**src/rtl/fsm_phase_driver.sv**
```systemverilog
// fsm_phase_driver: command-driven pulse transmitter for a three-phase
// pulse-counting downstream FSM (inputs In1/RST, output Out1).
// Keeps a shadow of the downstream phase, sends the fewest In1 pulses that
// reach a requested phase, resynchronises the downstream through its RST,
// and latches any disagreement between Out1 and the shadow phase.
//
// state   | meaning
// --------+--------------------------------------------------------------
// S_SYNC  | ds_rst high for one cycle; clears shadow phase and mismatch
// S_IDLE  | cmd_ready high; waiting for a command
// S_PULSE | drv_out high for one cycle; shadow phase advances at its end
// S_GAP   | drv_out low for PULSE_GAP cycles between pulses
// S_DONE  | done high for one cycle
module fsm_phase_driver #(
    parameter int unsigned PULSE_GAP = 1
) (
    input  logic       clk,
    input  logic       rst_n,
    input  logic       cmd_valid_i,
    input  logic [1:0] cmd_phase_i,
    output logic       cmd_ready_o,
    output logic       drv_out_o,
    output logic       ds_rst_o,
    input  logic       fb_level_i,
    output logic [1:0] phase_o,
    output logic       done_o,
    output logic       mismatch_o
);

    localparam int unsigned GW = 4;
    // Gap counter counts down from PULSE_GAP-1 to 0, one GAP cycle per value.
    localparam logic [GW-1:0] GAP_LOAD = (PULSE_GAP > 0) ? GW'(PULSE_GAP - 1) : '0;

    typedef enum logic [2:0] {
        S_SYNC,
        S_IDLE,
        S_PULSE,
        S_GAP,
        S_DONE
    } state_t;

    state_t        state_q;
    logic          resync_q;   // SYNC was entered by a command, so it ends in DONE
    logic [1:0]    rem_q;
    logic [GW-1:0] gap_q;
    logic          ready_q;
    logic          drv_q;
    logic          ds_rst_q;
    logic [1:0]    phase_q;
    logic          done_q;
    logic          mm_q;

    logic [2:0]    diff_d;
    logic [1:0]    rem_d;
    logic [1:0]    phase_inc_d;
    logic          fb_bad_d;
    logic          accept_d;

    // Forward distance to the requested phase, next shadow phase, feedback compare.
    always_comb begin
        diff_d      = {1'b0, cmd_phase_i} + 3'd3 - {1'b0, phase_q};
        rem_d       = (diff_d >= 3'd3) ? 2'(diff_d - 3'd3) : diff_d[1:0];
        phase_inc_d = (phase_q == 2'd2) ? 2'd0 : phase_q + 2'd1;
        fb_bad_d    = fb_level_i != (phase_q == 2'd2);
        accept_d    = cmd_valid_i && ready_q;
    end

    // Sequencer with all outputs registered.
    always_ff @(posedge clk or negedge rst_n) begin
        if (!rst_n) begin
            state_q  <= S_SYNC;
            resync_q <= 1'b0;
            rem_q    <= 2'd0;
            gap_q    <= '0;
            ready_q  <= 1'b0;
            drv_q    <= 1'b0;
            ds_rst_q <= 1'b1;
            phase_q  <= 2'd0;
            done_q   <= 1'b0;
            mm_q     <= 1'b0;
        end else begin
            done_q <= 1'b0;
            case (state_q)
                S_SYNC: begin
                    ds_rst_q <= 1'b0;
                    phase_q  <= 2'd0;
                    mm_q     <= 1'b0;
                    resync_q <= 1'b0;
                    if (resync_q) begin
                        state_q <= S_DONE;
                        done_q  <= 1'b1;
                    end else begin
                        state_q <= S_IDLE;
                        ready_q <= 1'b1;
                    end
                end
                S_IDLE: begin
                    if (fb_bad_d) begin
                        mm_q <= 1'b1;
                    end
                    if (accept_d) begin
                        ready_q <= 1'b0;
                        if (cmd_phase_i == 2'd3) begin
                            state_q  <= S_SYNC;
                            resync_q <= 1'b1;
                            ds_rst_q <= 1'b1;
                        end else if (rem_d == 2'd0) begin
                            state_q <= S_DONE;
                            done_q  <= 1'b1;
                        end else begin
                            state_q <= S_PULSE;
                            drv_q   <= 1'b1;
                            rem_q   <= rem_d;
                        end
                    end
                end
                S_PULSE: begin
                    phase_q <= phase_inc_d;
                    rem_q   <= rem_q - 2'd1;
                    if (rem_q == 2'd1) begin
                        state_q <= S_DONE;
                        drv_q   <= 1'b0;
                        done_q  <= 1'b1;
                    end else if (PULSE_GAP == 0) begin
                        drv_q <= 1'b1;
                    end else begin
                        state_q <= S_GAP;
                        drv_q   <= 1'b0;
                        gap_q   <= GAP_LOAD;
                    end
                end
                S_GAP: begin
                    if (gap_q == '0) begin
                        state_q <= S_PULSE;
                        drv_q   <= 1'b1;
                    end else begin
                        gap_q <= gap_q - 1'b1;
                    end
                end
                S_DONE: begin
                    if (fb_bad_d) begin
                        mm_q <= 1'b1;
                    end
                    state_q <= S_IDLE;
                    ready_q <= 1'b1;
                end
                default: begin
                    state_q  <= S_SYNC;
                    ds_rst_q <= 1'b1;
                    drv_q    <= 1'b0;
                    ready_q  <= 1'b0;
                    resync_q <= 1'b0;
                end
            endcase
        end
    end

    assign cmd_ready_o = ready_q;
    assign drv_out_o   = drv_q;
    assign ds_rst_o    = ds_rst_q;
    assign phase_o     = phase_q;
    assign done_o      = done_q;
    assign mismatch_o  = mm_q;

endmodule
```
**config.mk**
```make
export PLATFORM = ihp-sg13g2
export DESIGN_NAME = fsm_phase_driver
export DESIGN_NICKNAME = d
export VERILOG_FILES = /design/src/rtl/fsm_phase_driver.sv
export SDC_FILE = /design/constraint.sdc
export NUM_CORES = 1
export LEC_CHECK = 0
export ABC_CLOCK_PERIOD_IN_PS = 1300
export BUFFER_PORTS_ARGS = -buffer_cell sg13g2_buf_4
export CAP_MARGIN = 20
export CORE_AREA = 30 30 93 96
export DETAILED_ROUTE_END_ITERATION = 8
export DIE_AREA = 0 0 123 126
export PLACE_DENSITY = 0.71
export SLEW_MARGIN = 20
export SYNTH_ARGS = -nofsm -noshare
export SYNTH_HDL_FRONTEND = slang
export SYNTH_SLANG_ARGS = --single-unit
```
**constraint.sdc**
```tcl
create_clock -name clk -period 1.3 [get_ports clk]
set_clock_uncertainty 0.1 [all_clocks]
set_input_delay 0.065 -clock clk [delete_from_list [all_inputs] [get_ports clk]]
set_output_delay 0.065 -clock clk [all_outputs]
set_load 0.05 [all_outputs]
```
==> impl_metrics.env, run 1 <==
export IMPL_vias=922
export IMPL_viasPerCell=6.23
export IMPL_drc=0
export IMPL_worst_ep_required_time_ns=1.28
export IMPL_synth_seq_area_share=0.455
export IMPL_grt_usage=0.0307
export IMPL_synth_top_area_share=0.455
export IMPL_cts_tree="done"
export IMPL_cts_buffers=5
export IMPL_endpoint_kind="register"
export IMPL_cp_top_family="simple AND/OR/NAND/NOR gates"
export IMPL_path_cells="nor2b_1 -> nand4_1 -> a21oi_1 -> or4_1"
export IMPL_fillers=242
export IMPL_finalCritPeriodShare=0.889
export IMPL_syn_inst=122
export IMPL_grt_pass1_wl_mm=5.28
export IMPL_overflow=0
export IMPL_ir_drop_v=0.00699
export IMPL_grt_pass1_vias=906
export IMPL_syn_area_um2=1830
export IMPL_worst_slew_pin_slew_ns=0.248
export IMPL_period_minus_slack_ns=1.16
export IMPL_ys_seq_elements=17
export IMPL_avgSynthCellArea_um2=15.0
export IMPL_cpMaxStageDelayCell="dfrbpq_1"
export IMPL_fanout_violations=0
export IMPL_die_width_um=123
export IMPL_cts_sinks=17
export IMPL_die_y_um=126
export IMPL_routedWlPerCell_um=22.3
export IMPL_drv_slew=0
export IMPL_firstDrtPassIters=4
export IMPL_gr_usage_metal2=0.0765
export IMPL_gp_congestion=0.489
export IMPL_layout_common_cells="dfrbpq_1, o21ai_1, buf_4, buf_1, nor2_1"
export IMPL_taps=0
export IMPL_cts_root_buffer="buf_2"
export IMPL_cp_data_arrival_time_ns=1.13
export IMPL_synth_area_leaders="dfrbpq_1, o21ai_1, a21oi_1"
export IMPL_ys_types=28
export IMPL_postRouteAntennaNets=0
export IMPL_core_region_area_um2=4010
export IMPL_path_class="register to register"
export IMPL_worstSetupStartpointType="register"
export IMPL_drive_gt1_frac=0.122
export IMPL_nets=153
export IMPL_busiest_layer="Metal2"
export IMPL_synth_net_count=128
export IMPL_postCtsSetupBuffers=0
export IMPL_rows=17
export IMPL_use_metal3=0.0498
export IMPL_clk_latency_ns=0.19
export IMPL_ff2ff_path_depth=4
export IMPL_hold_depth=3
export IMPL_antenna_found_initial=0
export IMPL_synthFlopType="dfrbpq_1"
export IMPL_worst_hold_slack_ns=0.0121
export IMPL_tns_ns=0
export IMPL_fmax_mhz=865
export IMPL_path_buf_inv=0
export IMPL_slew_headroom=0.901
export IMPL_worstPathMaxFanout=7
export IMPL_p_leak_uw=0.129
export IMPL_initial_utilization=0.457
export IMPL_rsz0062_at_grt="no"
export IMPL_critPathMaxStageDelay_ns=0.24
export IMPL_antennaDiodeCount=0
export IMPL_yosysWarnings=1
export IMPL_drt_iter0_markers=38
export IMPL_cp_num_cells=4
export IMPL_p_per_area_nw_per_um2=993
export IMPL_grt_max_degree=9
export IMPL_areaGrowthSynthToFinish_pct=14.0
export IMPL_maxCapViolCount=0
export IMPL_setup_viol=0
export IMPL_clk_path_buf_depth=2
export IMPL_layout_commonest_cell="dfrbpq_1"
export IMPL_routed_wl_mm=3.29
export IMPL_io_pins=13
export IMPL_port_buffers=12
export IMPL_cts_clk_slew_worst_paths_ns=0.06
export IMPL_metal4_usage=0
export IMPL_hold_class="primary input to register"
export IMPL_dpl_hpwl_mm=2.62
export IMPL_yosysTopAreaCell="dfrbpq_1"
export IMPL_htreeDepth=2
export IMPL_die_area_um2=15500
export IMPL_hold_viol=0
export IMPL_outcome="complete, no violations"
==> flip-flops by register name, summed over array words and instances (netlist names) <==
register / count
state_q: 3
done_o: 1
ds_rst_o: 1
mismatch_o: 1
rem_q: 2
gap_q: 4
cmd_ready_o: 1
drv_out_o: 1
resync_q: 1
phase_o: 2
==> Yosys cell counts, types with 5 or more instances <==
master,instances
nand2b_1,6
nand2_1,9
a22oi_1,5
o21ai_1,13
or2_1,5
nor2b_1,8
nand3_1,7
inv_1,5
nor2_1,10
dfrbpq_1,17
a21oi_1,8
==> final timing paths <==
check	from	slack (ns)	to
max	state_q[0]$_DFFE_PN0P_	0.14	rem_q[0]$_DFFE_PN0P_
min	cmd_valid_i	0.01	state_q[2]$_DFFE_PN0P_
max reg2reg	state_q[0]$_DFFE_PN0P_	0.14	rem_q[0]$_DFFE_PN0P_
min reg2reg	mismatch_o$_DFFE_PN0P_	0.19	mismatch_o$_DFFE_PN0P_
max in group asynchronous	rst_n	0.48	state_q[1]$_DFFE_PN0P_
min in group asynchronous	rst_n	0.36	state_q[2]$_DFFE_PN0P_
==> area by class of cell <==
type / instances / area [um^2] / area share
Sequential cell: 17 / 833 / 0.399
Multi-Input combinational cell: 93 / 887 / 0.425
Timing Repair Buffer: 25 / 279 / 0.134
Clock buffer: 5 / 45.4 / 0.0217
Inverter: 5 / 27.2 / 0.0130
Clock inverter: 3 / 16.3 / 0.00782
==> power by group <==
part,switching (uW),total [uW],internal (uW)
Combinational,490,835,344
Sequential,99.0,1040,940
Clock,118,201,83.2
==> cells by family (layout without fill, tap and decap cells) <==
group,Yosys count,count (layout),share of synthesized area
AND/OR/NAND/NOR,60,60,0.295
AO/OA/AOI/OAI,30,30,0.163
flip-flops,17,17,0.455
buffers and inverters,12,38,0.0614
XOR/XNOR,2,2,0.0158
multiplexers,1,1,0.00990
==> worst register-to-register path: cells and delay by family, from the launching register on <==
| kind | cells | stage delay [ns] |
|---|---|---|
| simple gates | 3 | 0.56 |
| flops | 1 | 0.24 |
| compound gates | 1 | 0.14 |
==> metrics by stage <==
step	total power, uW	utilization	setup WS [ns]	instances	cell area, um^2
finish	2070	0.521	0.144	148	2090
global route	2210	0.521	0.0457	148	2090
CTS	2090	0.521	0.128	148	2090
detailed placement	1890	0.501	0.148	139	2010
global placement	1880	0.501	0.136	139	2010
floorplan	1650	-	0.0554	122	1830
==> metal layers <==
layer   up-vias  wire, um
Metal1      489         -
Metal2      412      1760
Metal3       21      1460
Metal4        0        80
Metal5        -         0
==> what timing repair did <==
item                                   4_1_cts  5_1_grt
resized for setup                            0        0
endpoints found under the hold margin        4        0
hold buffers                                 1        0
No activity file was read; power rests on OpenSTA's default activity.
==> run 2, diff against run 1 <==
ABC_CLOCK_PERIOD_IN_PS = 1450   (was 1300)
SETUP_SLACK_MARGIN = 0.05   (was not set)
clock period = 1.45 ns   (was 1.3 ns; I/O delays follow)
==> impl_metrics.env, run 2 (synthesis results as in run 1) <==
export IMPL_outcome="complete, no violations"
export IMPL_layout_commonest_cell="dfrbpq_1"
export IMPL_taps=0
export IMPL_p_leak_uw=0.128
export IMPL_path_class="register to register"
export IMPL_die_area_um2=15500
export IMPL_p_per_area_nw_per_um2=906
export IMPL_largest_register_ffs=4
export IMPL_hold_viol=0
export IMPL_cts_tree="done"
export IMPL_initial_utilization=0.457
export IMPL_period_minus_slack_ns=1.19
export IMPL_worst_ep_required_time_ns=1.43
export IMPL_tns_ns=0
export IMPL_areaGrowthSynthToFinish_pct=13.1
export IMPL_grt_pass1_vias=939
export IMPL_cpMaxStageDelayCell="a221oi_1"
export IMPL_nets=151
export IMPL_path_buf_inv=1
export IMPL_routedWlPerCell_um=23.4
export IMPL_clk_latency_ns=0.19
export IMPL_use_metal3=0.0518
export IMPL_htreeDepth=2
export IMPL_metal4_usage=0
export IMPL_clk_path_buf_depth=2
export IMPL_viasPerCell=6.50
export IMPL_antenna_found_initial=0
export IMPL_fin_cells=146
export IMPL_cp_top_family="compound AO/OA/AOI/OAI gates"
export IMPL_grt_usage=0.0318
export IMPL_drive_gt1_frac=0.116
export IMPL_cp_data_arrival_time_ns=1.17
export IMPL_io_pins=13
export IMPL_top_regs="gap_q x4, state_q x3"
export IMPL_firstDrtPassIters=4
export IMPL_path_cells="buf_1 -> nor2b_1 -> a221oi_1 -> a21oi_1 -> or4_1"
export IMPL_gp_congestion=0.492
export IMPL_fanout_violations=0
export IMPL_worstPathMaxFanout=7
export IMPL_cts_clk_slew_worst_paths_ns=0.06
export IMPL_grt_pass1_wl_mm=5.44
export IMPL_port_buffers=12
export IMPL_cts_root_buffer="buf_2"
export IMPL_ir_drop_v=0.00651
export IMPL_drv_slew=0
export IMPL_hold_class="primary input to register"
export IMPL_place_inst=137
export IMPL_layout_common_cells="dfrbpq_1, o21ai_1, buf_4, nor2_1, buf_1"
export IMPL_fillers=248
export IMPL_busiest_layer="Metal2"
export IMPL_drt_iter0_markers=58
export IMPL_rows=17
export IMPL_final_util=0.517
export IMPL_antennaDiodeCount=0
export IMPL_endpoint_kind="register"
export IMPL_gr_usage_metal2=0.0789
export IMPL_cts_buffers=5
export IMPL_worst_slew_pin_slew_ns=0.273
export IMPL_routed_wl_mm=3.42
export IMPL_slew_headroom=0.891
export IMPL_die_y_um=126
export IMPL_dpl_hpwl_mm=2.52
export IMPL_finalCritPeriodShare=0.819
export IMPL_top_register="gap_q"
export IMPL_overflow=0
export IMPL_cts_sinks=17
export IMPL_ff2ff_setup_slack_ns=0.26
export IMPL_vias=949
export IMPL_maxCapViolCount=0
export IMPL_rsz0062_at_grt="no"
export IMPL_drc=0
export IMPL_grt_max_degree=9
export IMPL_core_region_area_um2=4010
export IMPL_fmax_mhz=842
export IMPL_postRouteAntennaNets=0
export IMPL_setup_viol=0
export IMPL_worstSetupStartpointType="register"
export IMPL_postCtsSetupBuffers=0
export IMPL_critPathMaxStageDelay_ns=0.26
export IMPL_die_width_um=123
run 2: cell types whose count changed in the layout (fill, tap and decap cells not counted):
| cell | delta |
|---|---|
| buf_1 | -1 |
| buf_2 | -1 |
run 2: what timing repair did:
| action | 4_1_cts | 5_1_grt |
|---|---|---|
| hold buffers | 1 | 0 |
| gates resized for setup | 0 | 0 |
| hold endpoints to repair | 1 | 0 |
run 2: routing by layer:
layer	vias up	part of all wire	wire length [um]
Metal1	482	-	-
Metal2	448	0.54	1860
Metal3	19	0.43	1460
Metal4	0	0.027	92
Metal5	-	0	0
run 2: metrics by stage:
step	hold slack, ns	cell area [um^2]	power, uW	setup slack (ns)
3_5_place_dp	0.152	1990	1680	0.270
4_1_cts	0.0225	2070	1880	0.257
2_1_floorplan	0.0695	1830	1480	0.205
6_report	0.0285	2070	1880	0.263
5_1_grt	0.0194	2070	1990	0.127
3_3_place_gp	0.153	1990	1670	0.341
run 2: worst paths after layout:
path,start,to,cells past startpoint
max,phase_o[0]$_DFFE_PN0P_,rem_q[0]$_DFFE_PN0P_,5
min,cmd_valid_i,done_o$_DFF_PN0_,3
max reg2reg,phase_o[0]$_DFFE_PN0P_,rem_q[0]$_DFFE_PN0P_,5
min reg2reg,mismatch_o$_DFFE_PN0P_,mismatch_o$_DFFE_PN0P_,2
max in group asynchronous,rst_n,state_q[2]$_DFFE_PN0P_,3
min in group asynchronous,rst_n,ds_rst_o$_DFFE_PN1P_,2
run 2: layout make-up:
cell class	instances	area [um^2]	share of cell area
clock buffers	5	45.4	0.0219
multi-input cells	93	887	0.428
inverters	5	27.2	0.0131
flip-flops and latches	17	833	0.402
repair buffers	23	263	0.127
clock inverters	3	16.3	0.00788
run 2: power breakdown:
part | switching [uW] | internal, uW
logic | 466 | 302
registers | 80.1 | 842
clock network | 113 | 74.7
run 2: worst reg2reg max path: stages (launching register included):
cell      delay (ns)
dfrbpq_1        0.25
buf_1           0.11
nor2b_1         0.04
a221oi_1        0.26
a21oi_1         0.12
or4_1           0.20
==> run 3, diff against run 2 <==
ABC_CLOCK_PERIOD_IN_PS = 1240   (was 1450)
clock period = 1.24 ns   (was 1.45 ns; I/O delays follow)
==> impl_metrics.env, run 3 (synthesis results as in run 1) <==
export IMPL_outcome="complete, no violations"
export IMPL_largest_register_ffs=4
export IMPL_drt_iter0_markers=42
export IMPL_areaGrowthSynthToFinish_pct=15.7
export IMPL_gp_congestion=0.488
export IMPL_top_regs="gap_q x4, state_q x3"
export IMPL_fmax_mhz=911
export IMPL_die_y_um=126
export IMPL_htreeDepth=2
export IMPL_path_class="register to register"
export IMPL_cts_tree="done"
export IMPL_taps=0
export IMPL_hold_class="primary input to register"
export IMPL_core_region_area_um2=4010
export IMPL_tns_ns=0
export IMPL_period_minus_slack_ns=1.10
export IMPL_multi_input_area_um2=887
export IMPL_fillers=247
export IMPL_vias=928
export IMPL_antennaDiodeCount=0
export IMPL_rows=17
export IMPL_p_per_area_nw_per_um2=1040
export IMPL_postRouteAntennaNets=0
export IMPL_finalCritPeriodShare=0.885
export IMPL_dpl_hpwl_mm=2.60
export IMPL_viasPerCell=6.19
export IMPL_power_uw=2210
export IMPL_fanout_violations=0
export IMPL_nets=155
export IMPL_grt_pass1_vias=934
export IMPL_place_ws_ns=0.123
export IMPL_routed_wl_mm=3.27
export IMPL_ir_drop_v=0.0181
export IMPL_die_width_um=123
export IMPL_cp_data_arrival_time_ns=1.04
export IMPL_routedWlPerCell_um=21.8
export IMPL_worst_slew_pin_slew_ns=0.276
export IMPL_worst_slack_ns=0.143
export IMPL_cts_clk_slew_worst_paths_ns=0.06
export IMPL_regArea_um2=836
export IMPL_setup_viol=0
export IMPL_p_leak_uw=0.126
export IMPL_clk_path_buf_depth=2
export IMPL_layout_commonest_cell="dfrbpq_1"
export IMPL_drc=0
export IMPL_grt_max_degree=9
export IMPL_die_area_um2=15500
export IMPL_clk_latency_ns=0.19
export IMPL_endpoint_kind="register"
export IMPL_cts_buffers=5
export IMPL_worstSetupStartpointType="register"
export IMPL_postCtsSetupBuffers=0
export IMPL_slew_headroom=0.890
export IMPL_hold_viol=0
export IMPL_grt_usage=0.0300
export IMPL_cts_root_buffer="buf_2"
export IMPL_initial_utilization=0.457
export IMPL_worst_ep_required_time_ns=1.18
export IMPL_top_register="gap_q"
export IMPL_antenna_found_initial=0
export IMPL_io_pins=13
export IMPL_grt_pass1_wl_mm=5.34
export IMPL_drive_gt1_frac=0.133
export IMPL_rsz0062_at_grt="no"
export IMPL_port_buffers=12
export IMPL_drv_slew=0
export IMPL_cts_sinks=17
export IMPL_worstPathMaxFanout=8
export IMPL_maxCapViolCount=0
export IMPL_overflow=0
export IMPL_layout_common_cells="dfrbpq_1, o21ai_1, buf_4, buf_1, nor2_1"
export IMPL_firstDrtPassIters=4
-- run 3: cell count changes in the layout (fill, tap and decap cells not counted) --
cell,delta
buf_1,+2
dfrbpq_1,-2
dfrbpq_2,+2
buf_4,+1
dlygate4sd3_1,+1
-- run 3: final timing paths --
check | startpoint | end | slack (ns) | cells past startpoint
worst max-delay path | state_q[1]$_DFFE_PN0P_ | rem_q[1]$_DFFE_PN0P_ | 0.14 | 5
worst max register to register | state_q[1]$_DFFE_PN0P_ | rem_q[1]$_DFFE_PN0P_ | 0.14 | 5
worst min register to register | gap_q[3]$_DFFE_PN0P_ | gap_q[3]$_DFFE_PN0P_ | 0.19 | 1
worst min-delay path | fb_level_i | mismatch_o$_DFFE_PN0P_ | 0.04 | 4
min in group asynchronous | rst_n | phase_o[1]$_DFFE_PN0P_ | 0.32 | 2
max in group asynchronous | rst_n | resync_q$_DFFE_PN0P_ | 0.42 | 3
-- run 3: per-layer routing --
metal   global-route usage  wire (um)
Metal4                   0        121
Metal5                   0          0
Metal3              0.0491       1420
Metal2              0.0741       1730
-- run 3: worst max-delay path, stage by stage (launching register included) --
cell	delay [ns]
dfrbpq_1	0.23
buf_4	0.14
nand2b_1	0.10
o21ai_1	0.14
a21oi_1	0.06
nor4_1	0.18
-- run 3: power by group --
part           internal (uW)  switching (uW)
clock network           87.3             125
registers                988             103
logic                    380             531
total                   1460             759
-- run 3: layout make-up --
class                           instances  share of cell area
Inverter                                5              0.0128
Clock inverter                          3             0.00770
Clock buffer                            5              0.0214
Timing Repair Buffer                   27               0.145
Multi-Input combinational cell         93               0.418
Sequential cell                        17               0.394
-- run 3: repair_timing --
action,CTS,global route
endpoints found under the hold margin,3,0
gates resized for setup,0,2
setup endpoints to repair,0,1
hold buffers,2,0
-- run 3: metrics by stage --
step / cells / util / hold WS [ns] / area, um^2
floorplan: 122 / - / 0.0590 / 1840
global placement: 140 / 0.504 / 0.144 / 2020
detailed placement: 140 / 0.504 / 0.147 / 2020
CTS: 150 / 0.527 / 0.0353 / 2110
global route: 150 / 0.529 / 0.0362 / 2120
finish: 150 / 0.529 / 0.0385 / 2120
